The PDK used here is IHP SG13G2 with a modified .lib file: the timing, capacitance and power values were changed, while the .lef, .gds and wire RC files are unchanged. All results below are for the modified .lib, and differ from what the original PDK gives.

==> config.mk <==
export PLATFORM = ihp-sg13g2
export DESIGN_NAME = counter_timer_arbiter_flat
export DESIGN_NICKNAME = d
export VERILOG_FILES = /design/src/rtl/counter_timer_arbiter_if.sv /design/src/rtl/counter_timer_arbiter.sv /design/src/flat_wrapper.sv
export SDC_FILE = /design/constraint.sdc
export NUM_CORES = 1
export LEC_CHECK = 0
export BUFFER_PORTS_ARGS = -buffer_cell sg13g2_buf_2
export CELL_PAD_IN_SITES_DETAIL_PLACEMENT = 0
export CELL_PAD_IN_SITES_GLOBAL_PLACEMENT = 1
export CORE_MARGIN = 20
export CORE_UTILIZATION = 42
export CTS_CLUSTER_SIZE = 8
export DETAILED_ROUTE_END_ITERATION = 10
export GPL_TIMING_DRIVEN = 1
export LIB_FILES = /design/modified/sg13g2_stdcell_typ_1p20V_25C.lib
export PLACE_DENSITY_LB_ADDON = 0.1
export SLEW_MARGIN = 20
export SYNTH_ARGS = -nofsm -noshare
export SYNTH_HDL_FRONTEND = slang
export SYNTH_SLANG_ARGS = --single-unit
==> constraint.sdc <==
create_clock -name clk -period 1.58 [get_ports clk]
set_input_delay 0.158 -clock clk [delete_from_list [all_inputs] [get_ports clk]]
set_output_delay 0.158 -clock clk [all_outputs]
set_load 0.05 [all_outputs]
==> src/rtl/counter_timer_arbiter_if.sv <==
// counter_timer_arbiter_if: request/grant bus between requesters and the shared interval timer.
interface counter_timer_arbiter_if #(
  parameter int WIDTH   = 8,
  parameter int NUM_REQ = 4
);
  logic [NUM_REQ-1:0]       req_i;
  logic [NUM_REQ*WIDTH-1:0] term_cnt_i;
  logic [NUM_REQ-1:0]       gnt_o;
  logic [NUM_REQ-1:0]       done_o;
  logic                     busy_o;
  logic [WIDTH-1:0]         count_o;
  modport master (output req_i, term_cnt_i, input gnt_o, done_o, busy_o, count_o);
  modport slave  (input req_i, term_cnt_i, output gnt_o, done_o, busy_o, count_o);
endinterface

==> src/rtl/counter_timer_arbiter.sv <==
// counter_timer_arbiter: round-robin lends one shared up-counter to requesters for timed intervals.
module counter_timer_arbiter #(
  parameter int WIDTH   = 8,
  parameter int NUM_REQ = 4
) (
  input logic                     clk,
  input logic                     rst,
  counter_timer_arbiter_if.slave  bus
);
  localparam int IW = $clog2(NUM_REQ);
  localparam logic [NUM_REQ-1:0] ONE = NUM_REQ'(1);
  typedef enum logic [1:0] {IDLE, COUNT, DONE} state_e;
  state_e             state_q;
  logic [NUM_REQ-1:0] gnt_q, done_q;
  logic [WIDTH-1:0]   count_q, term_q;
  logic [IW-1:0]      owner_q, last_q, win;
  logic               found;
  // first pending requester strictly after the previous owner, wrapping
  always_comb begin
    win = '0;
    found = 1'b0;
    for (int k = 1; k <= NUM_REQ; k++) begin
      if (!found && bus.req_i[(int'(last_q) + k) % NUM_REQ]) begin
        win = IW'((int'(last_q) + k) % NUM_REQ);
        found = 1'b1;
      end
    end
  end
  always_ff @(posedge clk or negedge rst) begin
    if (!rst) begin
      state_q <= IDLE;
      gnt_q   <= '0;
      done_q  <= '0;
      count_q <= '0;
      term_q  <= '0;
      owner_q <= '0;
      last_q  <= IW'(NUM_REQ - 1);
    end else begin
      case (state_q)
        IDLE: if (found) begin
          state_q <= COUNT;
          gnt_q   <= ONE << win;
          count_q <= '0;
          term_q  <= bus.term_cnt_i[int'(win)*WIDTH +: WIDTH];
          owner_q <= win;
        end
        COUNT: begin
          // withdrawal wins over a terminal match in the same cycle
          if (!bus.req_i[owner_q]) begin
            state_q <= IDLE;
            gnt_q   <= '0;
            last_q  <= owner_q;
          end else if (count_q == term_q) begin
            state_q <= DONE;
            gnt_q   <= '0;
            done_q  <= ONE << owner_q;
          end else begin
            count_q <= count_q + WIDTH'(1);
          end
        end
        default: begin
          state_q <= IDLE;
          done_q  <= '0;
          last_q  <= owner_q;
        end
      endcase
    end
  end
  assign bus.gnt_o   = gnt_q;
  assign bus.done_o  = done_q;
  assign bus.count_o = count_q;
  assign bus.busy_o  = state_q != IDLE;
endmodule

==> src/flat_wrapper.sv <==
// flat-port wrapper written by rule: the top's interface ports become plain ports
module counter_timer_arbiter_flat 
#(
  parameter int WIDTH   = 8,
  parameter int NUM_REQ = 4
)
  (clk, rst, bus_req_i, bus_term_cnt_i, bus_gnt_o, bus_done_o, bus_busy_o, bus_count_o);
  counter_timer_arbiter_if #(.WIDTH(WIDTH), .NUM_REQ(NUM_REQ)) bus_i ();
  input logic clk;
  input logic rst;
  input wire logic [$bits(bus_i.req_i)-1:0] bus_req_i;
  input wire logic [$bits(bus_i.term_cnt_i)-1:0] bus_term_cnt_i;
  output wire logic [$bits(bus_i.gnt_o)-1:0] bus_gnt_o;
  output wire logic [$bits(bus_i.done_o)-1:0] bus_done_o;
  output wire logic [$bits(bus_i.busy_o)-1:0] bus_busy_o;
  output wire logic [$bits(bus_i.count_o)-1:0] bus_count_o;
  assign bus_i.req_i = bus_req_i;
  assign bus_i.term_cnt_i = bus_term_cnt_i;
  assign bus_gnt_o = bus_i.gnt_o;
  assign bus_done_o = bus_i.done_o;
  assign bus_busy_o = bus_i.busy_o;
  assign bus_count_o = bus_i.count_o;
  counter_timer_arbiter #(.WIDTH(WIDTH), .NUM_REQ(NUM_REQ)) u_core (.clk(clk), .rst(rst), .bus(bus_i));
endmodule
==> ihp-sg13g2_excerpts/config.mk <==
# Some lines of ihp-sg13g2/config.mk
# The design's config.mk overrides what is set with ?=.
export DONT_USE_CELLS += \
sg13g2_lgcp_1 \
sg13g2_sighold \
sg13g2_slgcp_1 \
sg13g2_dfrbp_2
export MIN_ROUTING_LAYER    ?= Metal2
export MAX_ROUTING_LAYER    ?= Metal5
==> ihp-sg13g2_excerpts/tech.lef <==
# Some lines of ihp-sg13g2/lef/sg13g2_tech.lef
LAYER Metal1
  TYPE ROUTING ;
  DIRECTION HORIZONTAL ;
  PITCH 0.42 ;
  WIDTH 0.16 ;
END Metal1
LAYER Metal2
  TYPE ROUTING ;
  DIRECTION VERTICAL ;
  PITCH 0.48 ;
  WIDTH 0.20 ;
END Metal2
LAYER Metal3
  TYPE ROUTING ;
  DIRECTION HORIZONTAL ;
  PITCH 0.42 ;
  WIDTH 0.20 ;
END Metal3
LAYER Metal4
  TYPE ROUTING ;
  DIRECTION VERTICAL ;
  PITCH 0.48 ;
  WIDTH 0.20 ;
END Metal4
LAYER Metal5
  TYPE ROUTING ;
  DIRECTION HORIZONTAL ;
  PITCH 0.42 ;
  WIDTH 0.20 ;
END Metal5
# Some lines of ihp-sg13g2/lef/sg13g2_stdcell.lef
SITE CoreSite
  CLASS CORE ;
  SIZE 0.48 BY 3.78 ;
END CoreSite
==> ihp-sg13g2_excerpts/setRC.tcl <==
# Some lines of ihp-sg13g2/setRC.tcl
# kohm/um and pF/um, for estimates until the routed wires are extracted.
set_layer_rc -layer Metal2 -resistance 2.53519E-03 -capacitance 1.69121E-04
set_layer_rc -layer Metal3 -resistance 1.54329E-03 -capacitance 1.82832E-04
set_layer_rc -layer Metal4 -resistance 6.31424E-04 -capacitance 1.66454E-04
set_layer_rc -layer Metal5 -resistance 6.84051E-04 -capacitance 8.57431E-05
set_wire_rc -signal -resistance 2.07259E-03 -capacitance 1.73072E-04
set_wire_rc -clock -resistance 2.48603E-03 -capacitance 1.44812E-04
==> ihp-sg13g2_excerpts/modified/cells.lib <==
/* modified .lib (not the original values) */
/* Excerpt of the modified library that the flow read. Cells: for some kinds of gate, the type with
   the most total area after synthesis of run 1. It also covers part of the worst setup path after
   layout of run 1. Some of that path's arcs have their delay table, with only the index points near
   the path's slews and loads. Where several tables fit an arc's edges, the slowest sets its delay;
   tables that set no delay on this path are left out. Further tables are examples, with their first
   few index points only. Other cells, attributes and tables are omitted. */
/* /design/modified/sg13g2_stdcell_typ_1p20V_25C.lib (modified) */
library (sg13g2_stdcell_typ_1p20V_25C) {
  delay_model : table_lookup;
  capacitive_load_unit (1,pf);
  leakage_power_unit : "1pW";
  time_unit : "1ns";
  voltage_unit : "1V";
  input_threshold_pct_fall : 50;
  input_threshold_pct_rise : 50;
  nom_voltage : 1.2;
  output_threshold_pct_fall : 50;
  output_threshold_pct_rise : 50;
  slew_lower_threshold_pct_fall : 20;
  slew_lower_threshold_pct_rise : 20;
  slew_upper_threshold_pct_fall : 80;
  slew_upper_threshold_pct_rise : 80;
  power_lut_template (POWER_7x7ds1) {
    variable_1 : input_transition_time;
    variable_2 : total_output_net_capacitance;
  }
  lu_table_template (TIMING_DELAY_7x7ds1) {
    variable_1 : input_net_transition;
    variable_2 : total_output_net_capacitance;
  }
  power_lut_template (passive_POWER_7x1ds1) {
    variable_1 : input_transition_time;
  }
  cell (sg13g2_a21oi_1) {
    area : 9.072;
    cell_leakage_power : 121.346;
    pin (Y) {
      direction : "output";
      function : "!((A1*A2)+B1)";
      max_capacitance : 0.3;
      timing () {
        related_pin : "A1";
        timing_sense : negative_unate;
        timing_type : combinational;
        cell_rise (TIMING_DELAY_7x7ds1) {
          index_1 ("0.0186, 0.0966");
          index_2 ("0.001, 0.0234");
          values ( \
            "0.041281, 0.157259", \
            "0.0639301, 0.185823" \
          );
        }
      }
      internal_power () {
        related_pin : "B1";
        rise_power (POWER_7x7ds1) {
          index_1 ("0.0186, 0.0966, 0.174");
          index_2 ("0.001, 0.0234");
          values ( \
            "0.0030426, 0.00364966", \
            "0.00296195, 0.00331201", \
            "0.00317088, 0.00320815" \
          );
        }
      }
    }
    pin (A1) {
      direction : "input";
      capacitance : 0.00213988;
    }
    pin (A2) {
      direction : "input";
      capacitance : 0.00216514;
    }
    pin (B1) {
      direction : "input";
      capacitance : 0.00204359;
    }
  }
  cell (sg13g2_and2_1) {
    area : 9.072;
    cell_leakage_power : 166.508;
    pin (X) {
      direction : "output";
      function : "(A*B)";
      max_capacitance : 0.3;
      timing () {
        related_pin : "A";
        timing_sense : positive_unate;
        timing_type : combinational;
        cell_rise (TIMING_DELAY_7x7ds1) {
          index_1 ("0.0186, 0.0966");
          index_2 ("0.001, 0.0234");
          values ( \
            "0.0556899, 0.113469", \
            "0.0827292, 0.141326" \
          );
        }
      }
    }
    pin (A) {
      direction : "input";
      capacitance : 0.00195777;
    }
    pin (B) {
      direction : "input";
      capacitance : 0.00195281;
    }
  }
  cell (sg13g2_buf_1) {
    area : 7.2576;
    pin (X) {
      direction : "output";
      function : "A";
      max_capacitance : 0.3;
      timing () {
        related_pin : "A";
        timing_sense : positive_unate;
        timing_type : combinational;
        cell_rise (TIMING_DELAY_7x7ds1) {
          index_1 ("0.0186, 0.0966, 0.174, 0.3294");
          index_2 ("0.001, 0.0234, 0.039");
          values ( \
            "0.053677, 0.12454, 0.171602", \
            "0.0896122, 0.161166, 0.208305", \
            "0.112091, 0.184441, 0.23149", \
            "0.143541, 0.21892, 0.265881" \
          );
        }
      }
    }
    pin (A) {
      direction : "input";
      capacitance : 0.00210495;
    }
  }
  cell (sg13g2_buf_8) {
    area : 23.5872;
    cell_leakage_power : 852.009;
    pin (X) {
      direction : "output";
      function : "A";
      max_capacitance : 2.4;
    }
    pin (A) {
      direction : "input";
      capacitance : 0.00796618;
    }
  }
  cell (sg13g2_dfrbpq_1) {
    area : 48.9888;
    cell_leakage_power : 638.145;
    pin (Q) {
      direction : "output";
      function : "IQ";
      max_capacitance : 0.3;
      timing () {
        related_pin : "CLK";
        timing_sense : non_unate;
        timing_type : rising_edge;
        cell_rise (TIMING_DELAY_7x7ds1) {
          index_1 ("0.0186, 0.0966, 0.174");
          index_2 ("0.0234, 0.039, 0.0648");
          values ( \
            "0.23928, 0.286062, 0.363681", \
            "0.280478, 0.327385, 0.404618", \
            "0.30807, 0.354965, 0.432186" \
          );
        }
      }
    }
    pin (CLK) {
      direction : "input";
      capacitance : 0.0026035;
      internal_power () {
        rise_power (passive_POWER_7x1ds1) {
          index_1 ("0.0186, 0.0966, 0.174");
          values ( \
            "0.017233, 0.0166304, 0.0166716" \
          );
        }
      }
    }
    pin (D) {
      direction : "input";
      capacitance : 0.00133444;
    }
    pin (RESET_B) {
      direction : "input";
      capacitance : 0.00478146;
    }
    ff (IQ,IQN) {
      clear : "RESET_B'";
      clocked_on : "CLK";
      next_state : "D";
    }
  }
  cell (sg13g2_inv_1) {
    area : 5.4432;
    cell_leakage_power : 90.0946;
    pin (Y) {
      direction : "output";
      function : "!(A)";
      max_capacitance : 0.3;
      timing () {
        related_pin : "A";
        timing_sense : negative_unate;
        timing_type : combinational;
        cell_rise (TIMING_DELAY_7x7ds1) {
          index_1 ("0.0186, 0.0966");
          index_2 ("0.001, 0.0234");
          values ( \
            "0.020976, 0.0865948", \
            "0.0406301, 0.129927" \
          );
        }
      }
    }
    pin (A) {
      direction : "input";
      capacitance : 0.00226529;
    }
  }
  cell (sg13g2_mux4_1) {
    area : 38.1024;
    cell_leakage_power : 460.325;
    pin (X) {
      direction : "output";
      function : "(A0*(!S0*!S1))+(A1*(S0*!S1))+(A2*(!S0*S1))+(A3*(S0*S1))";
      max_capacitance : 0.3;
      timing () {
        related_pin : "A0";
        timing_sense : positive_unate;
        timing_type : combinational;
        cell_rise (TIMING_DELAY_7x7ds1) {
          index_1 ("0.0186, 0.0966");
          index_2 ("0.001, 0.0234");
          values ( \
            "0.138868, 0.219347", \
            "0.17215, 0.252766" \
          );
        }
      }
      internal_power () {
        related_pin : "S1";
        rise_power (POWER_7x7ds1) {
          index_1 ("0.0186, 0.0966, 0.174");
          index_2 ("0.001, 0.0234, 0.039");
          values ( \
            "0.011824, 0.0122997, 0.0123724", \
            "0.0122905, 0.0128667, 0.0129046", \
            "0.0127229, 0.0131587, 0.0132732" \
          );
        }
      }
    }
    pin (A0) {
      direction : "input";
      capacitance : 0.00250416;
    }
    pin (A1) {
      direction : "input";
      capacitance : 0.00248377;
    }
    pin (A2) {
      direction : "input";
      capacitance : 0.00250295;
    }
    pin (A3) {
      direction : "input";
      capacitance : 0.00255853;
    }
    pin (S0) {
      direction : "input";
      capacitance : 0.0074239;
    }
    pin (S1) {
      direction : "input";
      capacitance : 0.00451624;
    }
  }
  cell (sg13g2_nand2_1) {
    area : 7.2576;
    cell_leakage_power : 81.2456;
    pin (Y) {
      direction : "output";
      function : "!(A*B)";
      max_capacitance : 0.3;
      timing () {
        related_pin : "A";
        timing_sense : negative_unate;
        timing_type : combinational;
        cell_rise (TIMING_DELAY_7x7ds1) {
          index_1 ("0.0186, 0.0966");
          index_2 ("0.001, 0.0234");
          values ( \
            "0.0186288, 0.0712254", \
            "0.0358386, 0.106201" \
          );
        }
      }
    }
    pin (A) {
      direction : "input";
      capacitance : 0.00253962;
    }
    pin (B) {
      direction : "input";
      capacitance : 0.00262075;
    }
  }
  cell (sg13g2_nand4_1) {
    area : 10.8864;
    pin (Y) {
      direction : "output";
      function : "!(A*B*C*D)";
      max_capacitance : 0.3;
      timing () {
        related_pin : "B";
        timing_sense : negative_unate;
        timing_type : combinational;
        cell_fall (TIMING_DELAY_7x7ds1) {
          index_1 ("0.0186, 0.0966, 0.174");
          index_2 ("0.001, 0.0234");
          values ( \
            "0.058403, 0.204342", \
            "0.0796257, 0.230604", \
            "0.0947395, 0.255508" \
          );
        }
      }
    }
    pin (A) {
      direction : "input";
      capacitance : 0.00252651;
    }
    pin (B) {
      direction : "input";
      capacitance : 0.0026491;
    }
    pin (C) {
      direction : "input";
      capacitance : 0.00266558;
    }
    pin (D) {
      direction : "input";
      capacitance : 0.00263942;
    }
  }
  cell (sg13g2_nor2_1) {
    area : 7.2576;
    cell_leakage_power : 67.9973;
    pin (Y) {
      direction : "output";
      function : "!(A+B)";
      max_capacitance : 0.3;
      timing () {
        related_pin : "A";
        timing_sense : negative_unate;
        timing_type : combinational;
        cell_rise (TIMING_DELAY_7x7ds1) {
          index_1 ("0.0186, 0.0966");
          index_2 ("0.001, 0.0234, 0.039");
          values ( \
            "0.0423674, 0.174646, 0.265323", \
            "0.0662667, 0.20608, 0.297062" \
          );
        }
      }
    }
    pin (A) {
      direction : "input";
      capacitance : 0.0026758;
    }
    pin (B) {
      direction : "input";
      capacitance : 0.00256877;
    }
  }
  cell (sg13g2_o21ai_1) {
    area : 9.072;
    cell_leakage_power : 131.706;
    pin (Y) {
      direction : "output";
      function : "!((A1+A2)*B1)";
      max_capacitance : 0.3;
      timing () {
        related_pin : "A1";
        timing_sense : negative_unate;
        timing_type : combinational;
        cell_fall (TIMING_DELAY_7x7ds1) {
          index_1 ("0.0186, 0.0966, 0.174");
          index_2 ("0.001, 0.0234, 0.039");
          values ( \
            "0.0463427, 0.141384, 0.206096", \
            "0.0732122, 0.176555, 0.241735", \
            "0.089886, 0.206298, 0.274053" \
          );
        }
      }
      timing () {
        related_pin : "A2";
        timing_sense : negative_unate;
        timing_type : combinational;
        cell_rise (TIMING_DELAY_7x7ds1) {
          index_1 ("0.0186, 0.0966, 0.174");
          index_2 ("0.001, 0.0234, 0.039");
          values ( \
            "0.0584838, 0.216364, 0.323736", \
            "0.0878974, 0.251992, 0.359716", \
            "0.108542, 0.286795, 0.394957" \
          );
        }
      }
    }
    pin (A1) {
      direction : "input";
      capacitance : 0.00269724;
    }
    pin (A2) {
      direction : "input";
      capacitance : 0.00267248;
    }
    pin (B1) {
      direction : "input";
      capacitance : 0.0025677;
    }
  }
  cell (sg13g2_or4_1) {
    area : 14.5152;
    cell_leakage_power : 99.2872;
    pin (X) {
      direction : "output";
      function : "(A+B+C+D)";
      max_capacitance : 0.3;
      timing () {
        related_pin : "A";
        timing_sense : positive_unate;
        timing_type : combinational;
        cell_rise (TIMING_DELAY_7x7ds1) {
          index_1 ("0.0186, 0.0966");
          index_2 ("0.001, 0.0234");
          values ( \
            "0.060795, 0.123472", \
            "0.099567, 0.162106" \
          );
        }
      }
    }
    pin (A) {
      direction : "input";
      capacitance : 0.00178562;
    }
    pin (B) {
      direction : "input";
      capacitance : 0.00172303;
    }
    pin (C) {
      direction : "input";
      capacitance : 0.00170043;
    }
    pin (D) {
      direction : "input";
      capacitance : 0.00164378;
    }
  }
  cell (sg13g2_xnor2_1) {
    area : 14.5152;
    cell_leakage_power : 196.715;
    pin (Y) {
      direction : "output";
      function : "!(A^B)";
      max_capacitance : 0.3;
      timing () {
        related_pin : "A";
        timing_sense : positive_unate;
        timing_type : combinational;
        when : "B";
        cell_rise (TIMING_DELAY_7x7ds1) {
          index_1 ("0.0186, 0.0966, 0.174");
          index_2 ("0.001, 0.0234, 0.039");
          values ( \
            "0.0773003, 0.149357, 0.195212", \
            "0.110145, 0.183245, 0.229326", \
            "0.132611, 0.20689, 0.253148" \
          );
        }
      }
    }
    pin (A) {
      direction : "input";
      capacitance : 0.00556557;
    }
    pin (B) {
      direction : "input";
      capacitance : 0.00503743;
    }
  }
}
Results with the modified .lib:
## Cells and area after synthesis of run 1, for the excerpt's cell types

Instances and area:

| cell type | number | area (sq um) |
|---|---|---|
| dfrbpq_1 | 30 | 1469.7 |
| mux4_1 | 9 | 342.9 |
| a21oi_1 | 13 | 117.9 |
| xnor2_1 | 8 | 116.1 |
| o21ai_1 | 9 | 81.6 |
| nor2_1 | 11 | 79.8 |
| nand2_1 | 9 | 65.3 |
| buf_8 | 2 | 47.2 |
| and2_1 | 5 | 45.4 |
| nand4_1 | 4 | 43.5 |
| or4_1 | 3 | 43.5 |
| inv_1 | 6 | 32.7 |
| buf_1 | 3 | 21.8 |
| other types (14) | 48 | 577.0 |
| total | 160 | 3084.5 |

## Cell delays on the worst setup path of the routed design of run 1

Extracted parasitics: loads include the wires, and delays are computed at the effective capacitance, not at the whole load.

- Path kind: reg-to-reg
- Clock arrival at the launching flip-flop: 0.2358 ns

Arc by arc:

| cell type | pins | transitions | input wire delay (ns) | slew at the input (ns) | load (pF) | cell delay (ns) | arrival at the output (ns) |
|---|---|---|---|---|---|---|---|
| dfrbpq_1 | CLK->Q | rise->rise | 0.0000 | 0.0388 | 0.0285 | 0.2651 | 0.5009 |
| xnor2_1 | A->Y | rise->rise | 0.0004 | 0.1311 | 0.0039 | 0.1297 | 0.6310 |
| nand4_1 | B->Y | rise->fall | 0.0000 | 0.0757 | 0.0135 | 0.1574 | 0.7884 |
| o21ai_1 | A2->Y | fall->rise | 0.0002 | 0.1472 | 0.0235 | 0.2750 | 1.0636 |
| buf_1 | A->X | rise->rise | 0.0005 | 0.2613 | 0.0250 | 0.2085 | 1.2726 |
| buf_1 | A->X | rise->rise | 0.0004 | 0.1182 | 0.0117 | 0.1300 | 1.4030 |
| o21ai_1 | A1->Y | rise->fall | 0.0001 | 0.0625 | 0.0036 | 0.0730 | 1.4760 |
| nand2_1 | A->Y | fall->rise | 0.0000 | 0.0447 | 0.0037 | 0.0314 | 1.5074 |

- Arrival time: 1.5075 ns
- Data required time: 1.6948 ns
- Slack: 0.1874 ns

Results with the modified .lib:
==> run_results.csv, run 1 <==
group,metric,value,unit
timing,drv_fanout,0,
global_routing,grt_usage,5.80,%
timing,post-route-period-util,88.1,%
yosys,yosys_warnings,1,
die,die_h,126,um
route,routed_via_density,5.80,
yosys,yosysTopAreaCellShare,47.6,%
power,sw_frac_of_total,19.4,%
outcome,status,"complete, no violations",
route,drcViolationCount,0,
route,avgRoutedWirePerCell,27.1,um
finish,syn_to_final_growth,23.2,%
yosys,synth-xor-area-share,3.76,%
cts,post_cts_resized,0,
timing,relSlewSlack,83.8,%
yosys,synth_compound_area_share,9.06,%
cts,ctsLongestPathBuffers,2,
power,ir_drop,21000,uV
critical_path,required,1.69,ns
timing,drv_slew,0,
timing,hold_viol_final,0,
power,leakage,234,nW
critical_path,worstPathArrival,1.51,ns
placed_design,gp_congestion,0.551,
die,core-area,0.00678,mm2
yosys,synth_comb_area_leader,"simple AND/OR/NAND/NOR gates",
cts,insertion_delay,0.24,ns
power,p_sw,0.822,mW
timing,fin_crit,1.39,ns
yosys,post_synth_instance_area,0.00308,mm2
die,io_pins,55,
yosys,syn-num-nets,198,
yosys,synth-simple-area-share,18.6,%
route,dr.first_iter.drc_count,87,
timing,worst_pin_slew,0.407,ns
timing,setup_viol,0,
route,vias,1364,
critical_path,path_max_fanout,8,
finish,n_fill_cell,384,
timing,rsz0062_at_grt,"no",
yosys,synth_cells,160,
route,wl,6.38,mm
power,seqPwrFrac,54.2,%
cts,cts.clk_slew.worst_paths,0.04,ns
finish,layout_common_cells,"56 x buf_2, 30 x dfrbpq_1, 14 x buf_1",
power,comb_power_share,32.9,%
global_routing,grt_pass1_wl,9.84,mm
global_routing,grt_start_max_net_pins,9,
die,initial_core_util,45.5,%
finish,fin_nets,273,
route,first_pass_iters,4,
critical_path,start_kind,"flop",
power,internal-power,3.42,mW
timing,fmax,718,MHz
critical_path,worst-setup-path-type,"reg -> reg",
yosys,yosysSeqAreaShare,47.6,%
yosys,synth_top_area_cell,"dfrbpq_1",
cts,postCtsSetupBuffers,0,
run,maxCapViolCount,0,
placed_design,portBuffers,54,
die,std_cell_rows,21,
timing,hold_ws,0.166,ns
power,power_density,1120,mW/mm2
yosys,synth_ff_type,"dfrbpq_1",
cts,cts_buffers,9,
cts,holdBufCountCts,0,
placed_design,dp_hpwl,5.15,mm
timing,tns,0,ns
min_path,hp-class,"in -> async",
power,pwr-share-clk,12.9,%
yosys,synth_area_leaders,"dfrbpq_1 48%, mux4_1 11%, mux2_1 5.9%",
cts,clock_tree.root_cell,"buf_4",
die,taps,0,
cts,clkSinkCount,30,
yosys,yosysUniqueCellTypes,27,
die,die-area,0.0158,mm2
yosys,ys_ff_latch,30,
timing,skew,0.00314,ns
finish,drive_gt1_share,29.8,%
critical_path,worstSetupEndpointType,"flop",
die,die_w,126,um
route,ant_nets,0,
yosys,muxShareOfSynthArea,17.0,%
finish,antenna_cells,0,
global_routing,grt_overflow,0,
finish,final_common_cell,"buf_2",
global_routing,antenna_found_initial,0,
global_routing,grt_pass1_vias,1473,
cts,cts_tree,"done",
yosys,syn_avg_cell_area,19.3,um2
cts,h-tree-depth,3,
## registers in the layout (all words and copies together), names as in the netlist
signal,count
u_core.bus.gnt_o,4
u_core.owner_q,2
u_core.bus.done_o,4
u_core.term_q,8
u_core.last_q,2
u_core.bus.count_o,8
u_core.state_q,2
## worst paths after layout
| path | slack [ns] | to | cells past startpoint | start |
|---|---|---|---|---|
| setup / recovery | 0.19 | u_core.bus.count_o[6] | 7 | u_core.bus.count_o[4] |
| hold / removal | 0.17 | u_core.term_q[3] | 1 | rst |
| setup reg to reg | 0.19 | u_core.bus.count_o[6] | 7 | u_core.bus.count_o[4] |
| hold reg to reg | 0.30 | u_core.bus.done_o[1] | 2 | u_core.bus.done_o[1] |
| max in group asynchronous | 0.95 | u_core.state_q[0] | 3 | rst |
| min in group clk | 0.27 | u_core.term_q[7] | 3 | bus_term_cnt_i[31] |
## layout make-up
type,count,area [um2],area share [%]
multi-input cells,117,1500,39.4
flip-flops and latches,30,1470,38.7
repair buffers,71,653,17.2
inverters,6,32.7,0.860
clock buffers,11,149,3.92
## critical path, cell delays in order (launching register included)
cell and delay, ns:
dfrbpq_1 0.27, xnor2_1 0.13, nand4_1 0.16, o21ai_1 0.28
buf_1 0.21, buf_1 0.13, o21ai_1 0.07, nand2_1 0.03
## metal layers
metal	up-vias	track usage [%]	routed length (um)
Metal3	13	9.71	3080
Metal4	0	0.119	70
Metal5	-	0	0
Metal2	590	13.9	3230
Metal1	761	-	-
## logic make-up after synthesis
kind of cell / Yosys count
xor gates and xnor gates: 8
buffers and inverters: 13
and+or+nand+nor: 62
muxes: 19
DFF: 30
AOI/OAI and AO/OA: 28
## synth_stat cells, types with 5 or more instances
cell,count
nand2b_1,7
inv_1,6
a21oi_1,13
nor2b_1,5
and2_1,5
o21ai_1,9
xnor2_1,8
mux4_1,9
dfrbpq_1,30
nor2_1,11
nand3_1,7
mux2_1,10
nand2_1,9
## power by group through the flow
stage | logic, mW | clock network [mW] | registers [mW]
6_report | 1.39 | 0.549 | 2.30
3_5_place_dp | 1.40 | 0 | 2.32
4_1_cts | 1.40 | 0.556 | 2.30
3_3_place_gp | 1.37 | 0 | 2.32
2_1_floorplan | 0.954 | 0 | 2.42
5_1_grt | 1.48 | 0.590 | 2.33
## through the flow
step | power, mW | utilization [%] | cells | worst slack, ns | area [um2]
6_report | 4.24 | 56.0 | 235 | 0.187 | 3800
5_1_grt | 4.40 | 56.0 | 235 | 0.0467 | 3800
4_1_cts | 4.26 | 56.0 | 235 | 0.168 | 3800
3_5_place_dp | 3.72 | 53.8 | 224 | 0.182 | 3650
3_3_place_gp | 3.69 | 53.8 | 224 | 0.215 | 3650
2_1_floorplan | 3.37 | - | 160 | 0.337 | 3080
Power figures use the tool's default switching activity.
==> run 2: changes to the inputs <==
--- a/config.mk
+++ b/config.mk
@@ -9,12 +9,12 @@
 export CELL_PAD_IN_SITES_DETAIL_PLACEMENT = 0
 export CELL_PAD_IN_SITES_GLOBAL_PLACEMENT = 1
 export CORE_MARGIN = 20
-export CORE_UTILIZATION = 42
+export CORE_UTILIZATION = 45
 export CTS_CLUSTER_SIZE = 8
 export DETAILED_ROUTE_END_ITERATION = 10
 export GPL_TIMING_DRIVEN = 1
 export LIB_FILES = /design/modified/sg13g2_stdcell_typ_1p20V_25C.lib
-export PLACE_DENSITY_LB_ADDON = 0.1
+export PLACE_DENSITY_LB_ADDON = 0.12
 export SLEW_MARGIN = 20
 export SYNTH_ARGS = -nofsm -noshare
 export SYNTH_HDL_FRONTEND = slang
==> constraint.sdc (replaced) <==
create_clock -name clk -period 1.73 [get_ports clk]
set_input_delay 0.173 -clock clk [delete_from_list [all_inputs] [get_ports clk]]
set_output_delay 0.173 -clock clk [all_outputs]
set_load 0.05 [all_outputs]
Results with the modified .lib:
==> run_results.csv, run 2 (synthesis results as in run 1) <==
group,metric,value,unit
timing,tns,0,ns
min_path,hp-class,"in -> async",
finish,final_core_util,57.3,%
cts,clock_tree.root_cell,"buf_4",
timing,drv_fanout,0,
die,die-area,0.0151,mm2
timing,post-route-period-util,80.1,%
critical_path,timing.rr.start,"u_core.bus.count_o[4]",
power,ir_drop,4000,uV
die,io_pins,55,
timing,fin_crit,1.39,ns
critical_path,critPathSlowestCell,"o21ai_1",
placed_design,place_ws,0.350,ns
finish,instances_no_fill,232,
placed_design,dp_hpwl,5.06,mm
global_routing,grt_pass1_vias,1532,
placed_design,dp.cells,221,
finish,final_common_cell,"buf_2",
timing,setup_viol,0,
power,power_density,1020,mW/mm2
timing,hold_ws,0.176,ns
route,metal3WireLength,2.96,mm
power,leakage,218,nW
critical_path,reg2regPathDepth,6,
critical_path,critPathMostFrequentCell,"o21ai_1",
route,ant_nets,0,
power,power,3.83,mW
outcome,status,"complete, no violations",
route,vias,1392,
cts,clkSinkCount,30,
critical_path,path_max_fanout,8,
placed_design,postPlaceCellArea,0.00361,mm2
route,avgRoutedWirePerCell,26.7,um
cts,h-tree-depth,3,
finish,layout_common_cells,"58 x buf_2, 30 x dfrbpq_1, 13 x a21oi_1",
critical_path,r2r_slack,0.34,ns
critical_path,worstSetupEndpointType,"flop",
route,dr.first_iter.drc_count,46,
critical_path,worst-setup-path-type,"reg -> reg",
critical_path,slowest_delay,0.31,ns
critical_path,worstPathCellList,"xnor2_1 -> nand4_1 -> o21ai_1 -> buf_1 -> o21ai_1 -> a21oi_1",
timing,drv_slew,0,
finish,syn_to_final_growth,21.8,%
global_routing,grt_overflow,0,
cts,postCtsSetupBuffers,0,
global_routing,antenna_found_initial,0,
route,first_pass_iters,4,
route,routed_via_density,6.00,
die,std_cell_rows,21,
die,die_h,123,um
timing,setup_slack,0.345,ns
route,wl_metal2,3.09,mm
cts,insertion_delay,0.23,ns
finish,drive_gt1_share,30.2,%
critical_path,reg2reg_to,"u_core.bus.count_o[4]",
timing,rsz0062_at_grt,"no",
critical_path,required,1.83,ns
cts,cts.clk_slew.worst_paths,0.04,ns
cts,ctsLongestPathBuffers,2,
die,taps,0,
finish,fin_area,0.00376,mm2
finish,antenna_cells,0,
finish,fin_nets,270,
critical_path,start_kind,"flop",
global_routing,grt_usage,6.00,%
route,wl,6.20,mm
timing,relSlewSlack,82.8,%
placed_design,portBuffers,54,
cts,holdBufCountCts,0,
run,maxCapViolCount,0,
placed_design,gp_congestion,0.547,
critical_path,worstPathArrival,1.49,ns
die,die_w,123,um
timing,worst_pin_slew,0.431,ns
die,initial_core_util,47.1,%
cts,post_cts_resized,0,
global_routing,grt_pass1_wl,9.96,mm
cts,cts_tree,"done",
global_routing,grt_start_max_net_pins,9,
timing,hold_viol_final,0,
timing,fmax,722,MHz
die,core-area,0.00655,mm2
route,route.metal4.wl,154,um
cts,cts_buffers,9,
timing,skew,0.00437,ns
finish,n_fill_cell,369,
route,drcViolationCount,0,
==> run 2: cell count changes in the layout (fill, tap and decap cells not counted) <==
cell   before  now
buf_1      14   11
buf_2      56   58
buf_4      10    9
buf_8       2    1
==> run 2: critical path: cells and delay by family (launching register included) <==
family / cells / cell delay (ns)
AO/OA/AOI/OAI: 3 / 0.47
flip-flops: 1 / 0.27
AND/OR/NAND/NOR: 1 / 0.15
buffers and inverters: 1 / 0.23
XOR/XNOR: 1 / 0.13
==> run 2: how the worst max path moves through the flow <==
stage	slack (ns)	depth (start not counted)	end	start
2_1_floorplan	0.49	7	u_core.bus.gnt_o[0]	u_core.bus.count_o[1]
3_3_place_gp	0.35	6	u_core.term_q[3]	bus_req_i[3]
3_5_place_dp	0.35	6	u_core.bus.count_o[4]	u_core.bus.count_o[4]
4_1_cts	0.33	6	u_core.bus.count_o[4]	u_core.bus.count_o[4]
5_1_grt	0.21	6	u_core.bus.count_o[4]	u_core.bus.count_o[4]
6_report	0.34	6	u_core.bus.count_o[4]	u_core.bus.count_o[4]
==> run 2: area by class of cell <==
cell class / count / area (um2) / area share [%]
clock buffers: 11 / 149 / 3.96
inverters: 6 / 32.7 / 0.869
flip-flops and latches: 30 / 1470 / 39.1
repair buffers: 68 / 611 / 16.3
multi-input cells: 117 / 1500 / 39.8
==> run 2: report_power, final <==
| group | switching (mW) | internal [mW] |
|---|---|---|
| combinational | 0.478 | 0.758 |
| clock | 0.155 | 0.346 |
| sequential | 0.116 | 1.98 |
| total | 0.750 | 3.08 |
==> run 2: layer usage <==
layer | track usage (%) | share of wire (%) | up-vias
Metal5 | 0 | 0 | -
Metal3 | 10.1 | 48 | 22
Metal2 | 14.1 | 50 | 620
Metal4 | 0.309 | 2.5 | 0
Metal1 | - | - | 750
==> run 3: changes to the inputs <==
--- a/config.mk
+++ b/config.mk
@@ -5,11 +5,12 @@
 export SDC_FILE = /design/constraint.sdc
 export NUM_CORES = 1
 export LEC_CHECK = 0
+export ABC_AREA = 1
 export BUFFER_PORTS_ARGS = -buffer_cell sg13g2_buf_2
 export CELL_PAD_IN_SITES_DETAIL_PLACEMENT = 0
 export CELL_PAD_IN_SITES_GLOBAL_PLACEMENT = 1
 export CORE_MARGIN = 20
-export CORE_UTILIZATION = 45
+export CORE_UTILIZATION = 41
 export CTS_CLUSTER_SIZE = 8
 export DETAILED_ROUTE_END_ITERATION = 10
 export GPL_TIMING_DRIVEN = 1
==> constraint.sdc (replaced) <==
create_clock -name clk -period 1.32 [get_ports clk]
set_input_delay 0.132 -clock clk [delete_from_list [all_inputs] [get_ports clk]]
set_output_delay 0.132 -clock clk [all_outputs]
set_load 0.05 [all_outputs]
Results with the modified .lib:
==> run_results.csv, run 3 <==
group,metric,value,unit
yosys,synth_common_cells,"66 x nand2_1, 40 x nand3_1, 33 x inv_1, 30 x dfrbpq_1, 18 x nor2_1",
critical_path,reg2regPathDepth,14,
finish,fin_nets,410,
run,maxCapViolCount,0,
yosys,syn-num-nets,324,
yosys,synth-simple-area-share,35.9,%
critical_path,worstSetupEndpointType,"flop",
global_routing,grt_start_max_net_pins,9,
critical_path,path_max_fanout,7,
yosys,yosysMostFrequentCell,"nand2_1",
timing,relSlewSlack,91.0,%
finish,drive_gt1_share,28.2,%
cts,clock_tree.root_cell,"buf_4",
yosys,yosysSeqAreaShare,39.1,%
outcome,status,"complete, no violations",
placed_design,gp_congestion,0.553,
route,metal3WireLength,3.94,mm
yosys,yosysTopAreaCellShare,39.1,%
cts,ctsLongestPathBuffers,2,
yosys,yosys_warnings,1,
timing,worst_pin_slew,0.226,ns
die,die-area,0.0184,mm2
critical_path,reg2reg_to,"u_core.term_q[2]",
timing,rsz0062_at_grt,"yes",
min_path,hold_path_end,"u_core.term_q[5]",
timing,fmax,803,MHz
timing,fin_crit,1.25,ns
yosys,post_synth_instance_area,0.00376,mm2
power,power,6.29,mW
finish,syn_to_final_growth,19.4,%
yosys,muxShareOfSynthArea,0,%
timing,tns,0,ns
min_path,worstHoldPathCells,5,
timing,drv_fanout,0,
die,die_w,136,um
cts,h-tree-depth,3,
die,io_pins,55,
finish,final_core_util,51.9,%
yosys,synth_comb_area_leader,"simple AND/OR/NAND/NOR gates",
placed_design,place_ws,0.00191,ns
finish,instances_no_fill,372,
route,avgRoutedWirePerCell,20.8,um
route,first_pass_iters,4,
yosys,ys_ff_latch,30,
power,ir_drop,19900,uV
timing,post-route-period-util,94.4,%
finish,fin_area,0.00449,mm2
finish,antenna_cells,0,
global_routing,grt_pass1_vias,2137,
cts,cts_tree,"done",
cts,insertion_delay,0.24,ns
route,wl_metal2,3.76,mm
die,die_h,136,um
route,topRoutingLayerUsed,"Metal4",
min_path,hp-class,"in -> reg",
route,route.metal4.wl,23,um
power,power_density,1400,mW/mm2
yosys,yosysUniqueCellTypes,26,
critical_path,r2r_slack,0.07,ns
route,drcViolationCount,0,
critical_path,worstPathArrival,1.36,ns
global_routing,grt_pass1_wl,12.4,mm
critical_path,required,1.43,ns
global_routing,grt_overflow,0,
timing,drv_slew,0,
timing,hold_ws,0.118,ns
cts,clkSinkCount,30,
timing,hold_viol_final,0,
placed_design,portBuffers,54,
global_routing,antenna_found_initial,0,
placed_design,dp_hpwl,6.41,mm
yosys,synth_area_leaders,"dfrbpq_1 39%, nand2_1 13%, nand3_1 9.6%",
die,std_cell_rows,24,
finish,final_common_cell,"nand2_1",
yosys,syn_avg_cell_area,13.2,um2
route,dr.first_iter.drc_count,48,
power,leakage,312,nW
timing,setup_viol,0,
route,wl,7.72,mm
die,initial_core_util,43.4,%
cts,cts.clk_slew.worst_paths,0.04,ns
finish,layout_common_cells,"63 x nand2_1, 61 x buf_2, 40 x nand3_1",
global_routing,grt_usage,6.18,%
min_path,hp-start,"bus_term_cnt_i[13]",
placed_design,postPlaceCellArea,0.00429,mm2
placed_design,dp.cells,357,
yosys,synth_cells,286,
timing,skew,0.00467,ns
route,ant_nets,0,
critical_path,worst-setup-path-type,"reg -> reg",
finish,n_fill_cell,557,
route,routed_via_density,5.22,
route,vias,1941,
yosys,synth_top_area_cell,"dfrbpq_1",
timing,setup_slack,0.0740,ns
critical_path,timing.rr.start,"u_core.last_q[0]",
die,core-area,0.00867,mm2
cts,cts_buffers,9,
critical_path,start_kind,"flop",
yosys,synth-xor-area-share,3.47,%
yosys,synth_ff_type,"dfrbpq_1",
die,taps,0,
yosys,synth_compound_area_share,10.9,%
-- run 3: cell count changes in the layout (fill, tap and decap cells not counted), moves of 5 or more --
cell / before / now
buf_1: 11 / 24
nand3_1: 7 / 40
mux2_1: 10 / 0
nor2_2: 0 / 5
inv_1: 6 / 33
nor2_1: 11 / 18
mux4_1: 9 / 0
nand2_2: 0 / 12
o21ai_1: 9 / 17
a21oi_2: 0 / 9
a21oi_1: 13 / 7
nand2_1: 9 / 63
-- run 3: worst max-delay path: stages (launching register included) --
cell and delay [ns]:
dfrbpq_2 0.26, buf_1 0.11, nand2_2 0.04, nand2_2 0.03, nand2_2 0.04, nand2_2 0.04
nor2_2 0.04, nand2_2 0.03, nand3_1 0.12, buf_2 0.14, nor2_2 0.09, nand2_1 0.06
nand2_1 0.04, inv_2 0.03, a21oi_2 0.05
-- run 3: worst max-delay path by stage --
stage | from | end | slack [ns]
floorplan | u_core.bus.count_o[1] | u_core.bus.count_o[4] | 0.10
global placement | u_core.last_q[0] | u_core.term_q[6] | 0.01
detailed placement | u_core.last_q[0] | u_core.term_q[6] | 0.002
CTS | u_core.last_q[0] | u_core.term_q[6] | 0.06
global route | u_core.last_q[0] | u_core.term_q[2] | -0.04
finish | u_core.last_q[0] | u_core.term_q[2] | 0.07
-- run 3: power breakdown --
group          switching (mW)  internal, mW
combinational            1.41          1.48
sequential              0.154          2.58
clock                   0.209         0.454
-- run 3: final cells by class --
class / count / area [um2] / share of cell area, %
clock buffer: 11 / 149 / 3.31
sequential: 30 / 1470 / 32.7
multi-input combinational: 209 / 1910 / 42.4
timing repair buffer: 85 / 748 / 16.6
inverter: 37 / 220 / 4.88
-- run 3: cells by family (layout without fill, tap and decap cells) --
logic type	count (synthesis)	in the layout
buffers and inverters	47	133
AOI/OAI and AO/OA	38	38
DFF	30	30
xor gates and xnor gates	9	9
and+or+nand+nor	162	162
-- run 3: metal layers --
metal   GRT usage (%)  vias to the layer above
Metal5              0                        -
Metal4              0                        0
Metal3           11.3                        4
Metal2           13.6                      830
Metal1              -                     1107
-- run 3: repair_timing --
item | CTS | global route
endpoints found under the setup margin | 1 | 11
gates resized for setup | 1 | 7
pin swaps | 0 | 3
setup buffers | 0 | 4
hold buffers | 0 | 0
cloned | 0 | 0
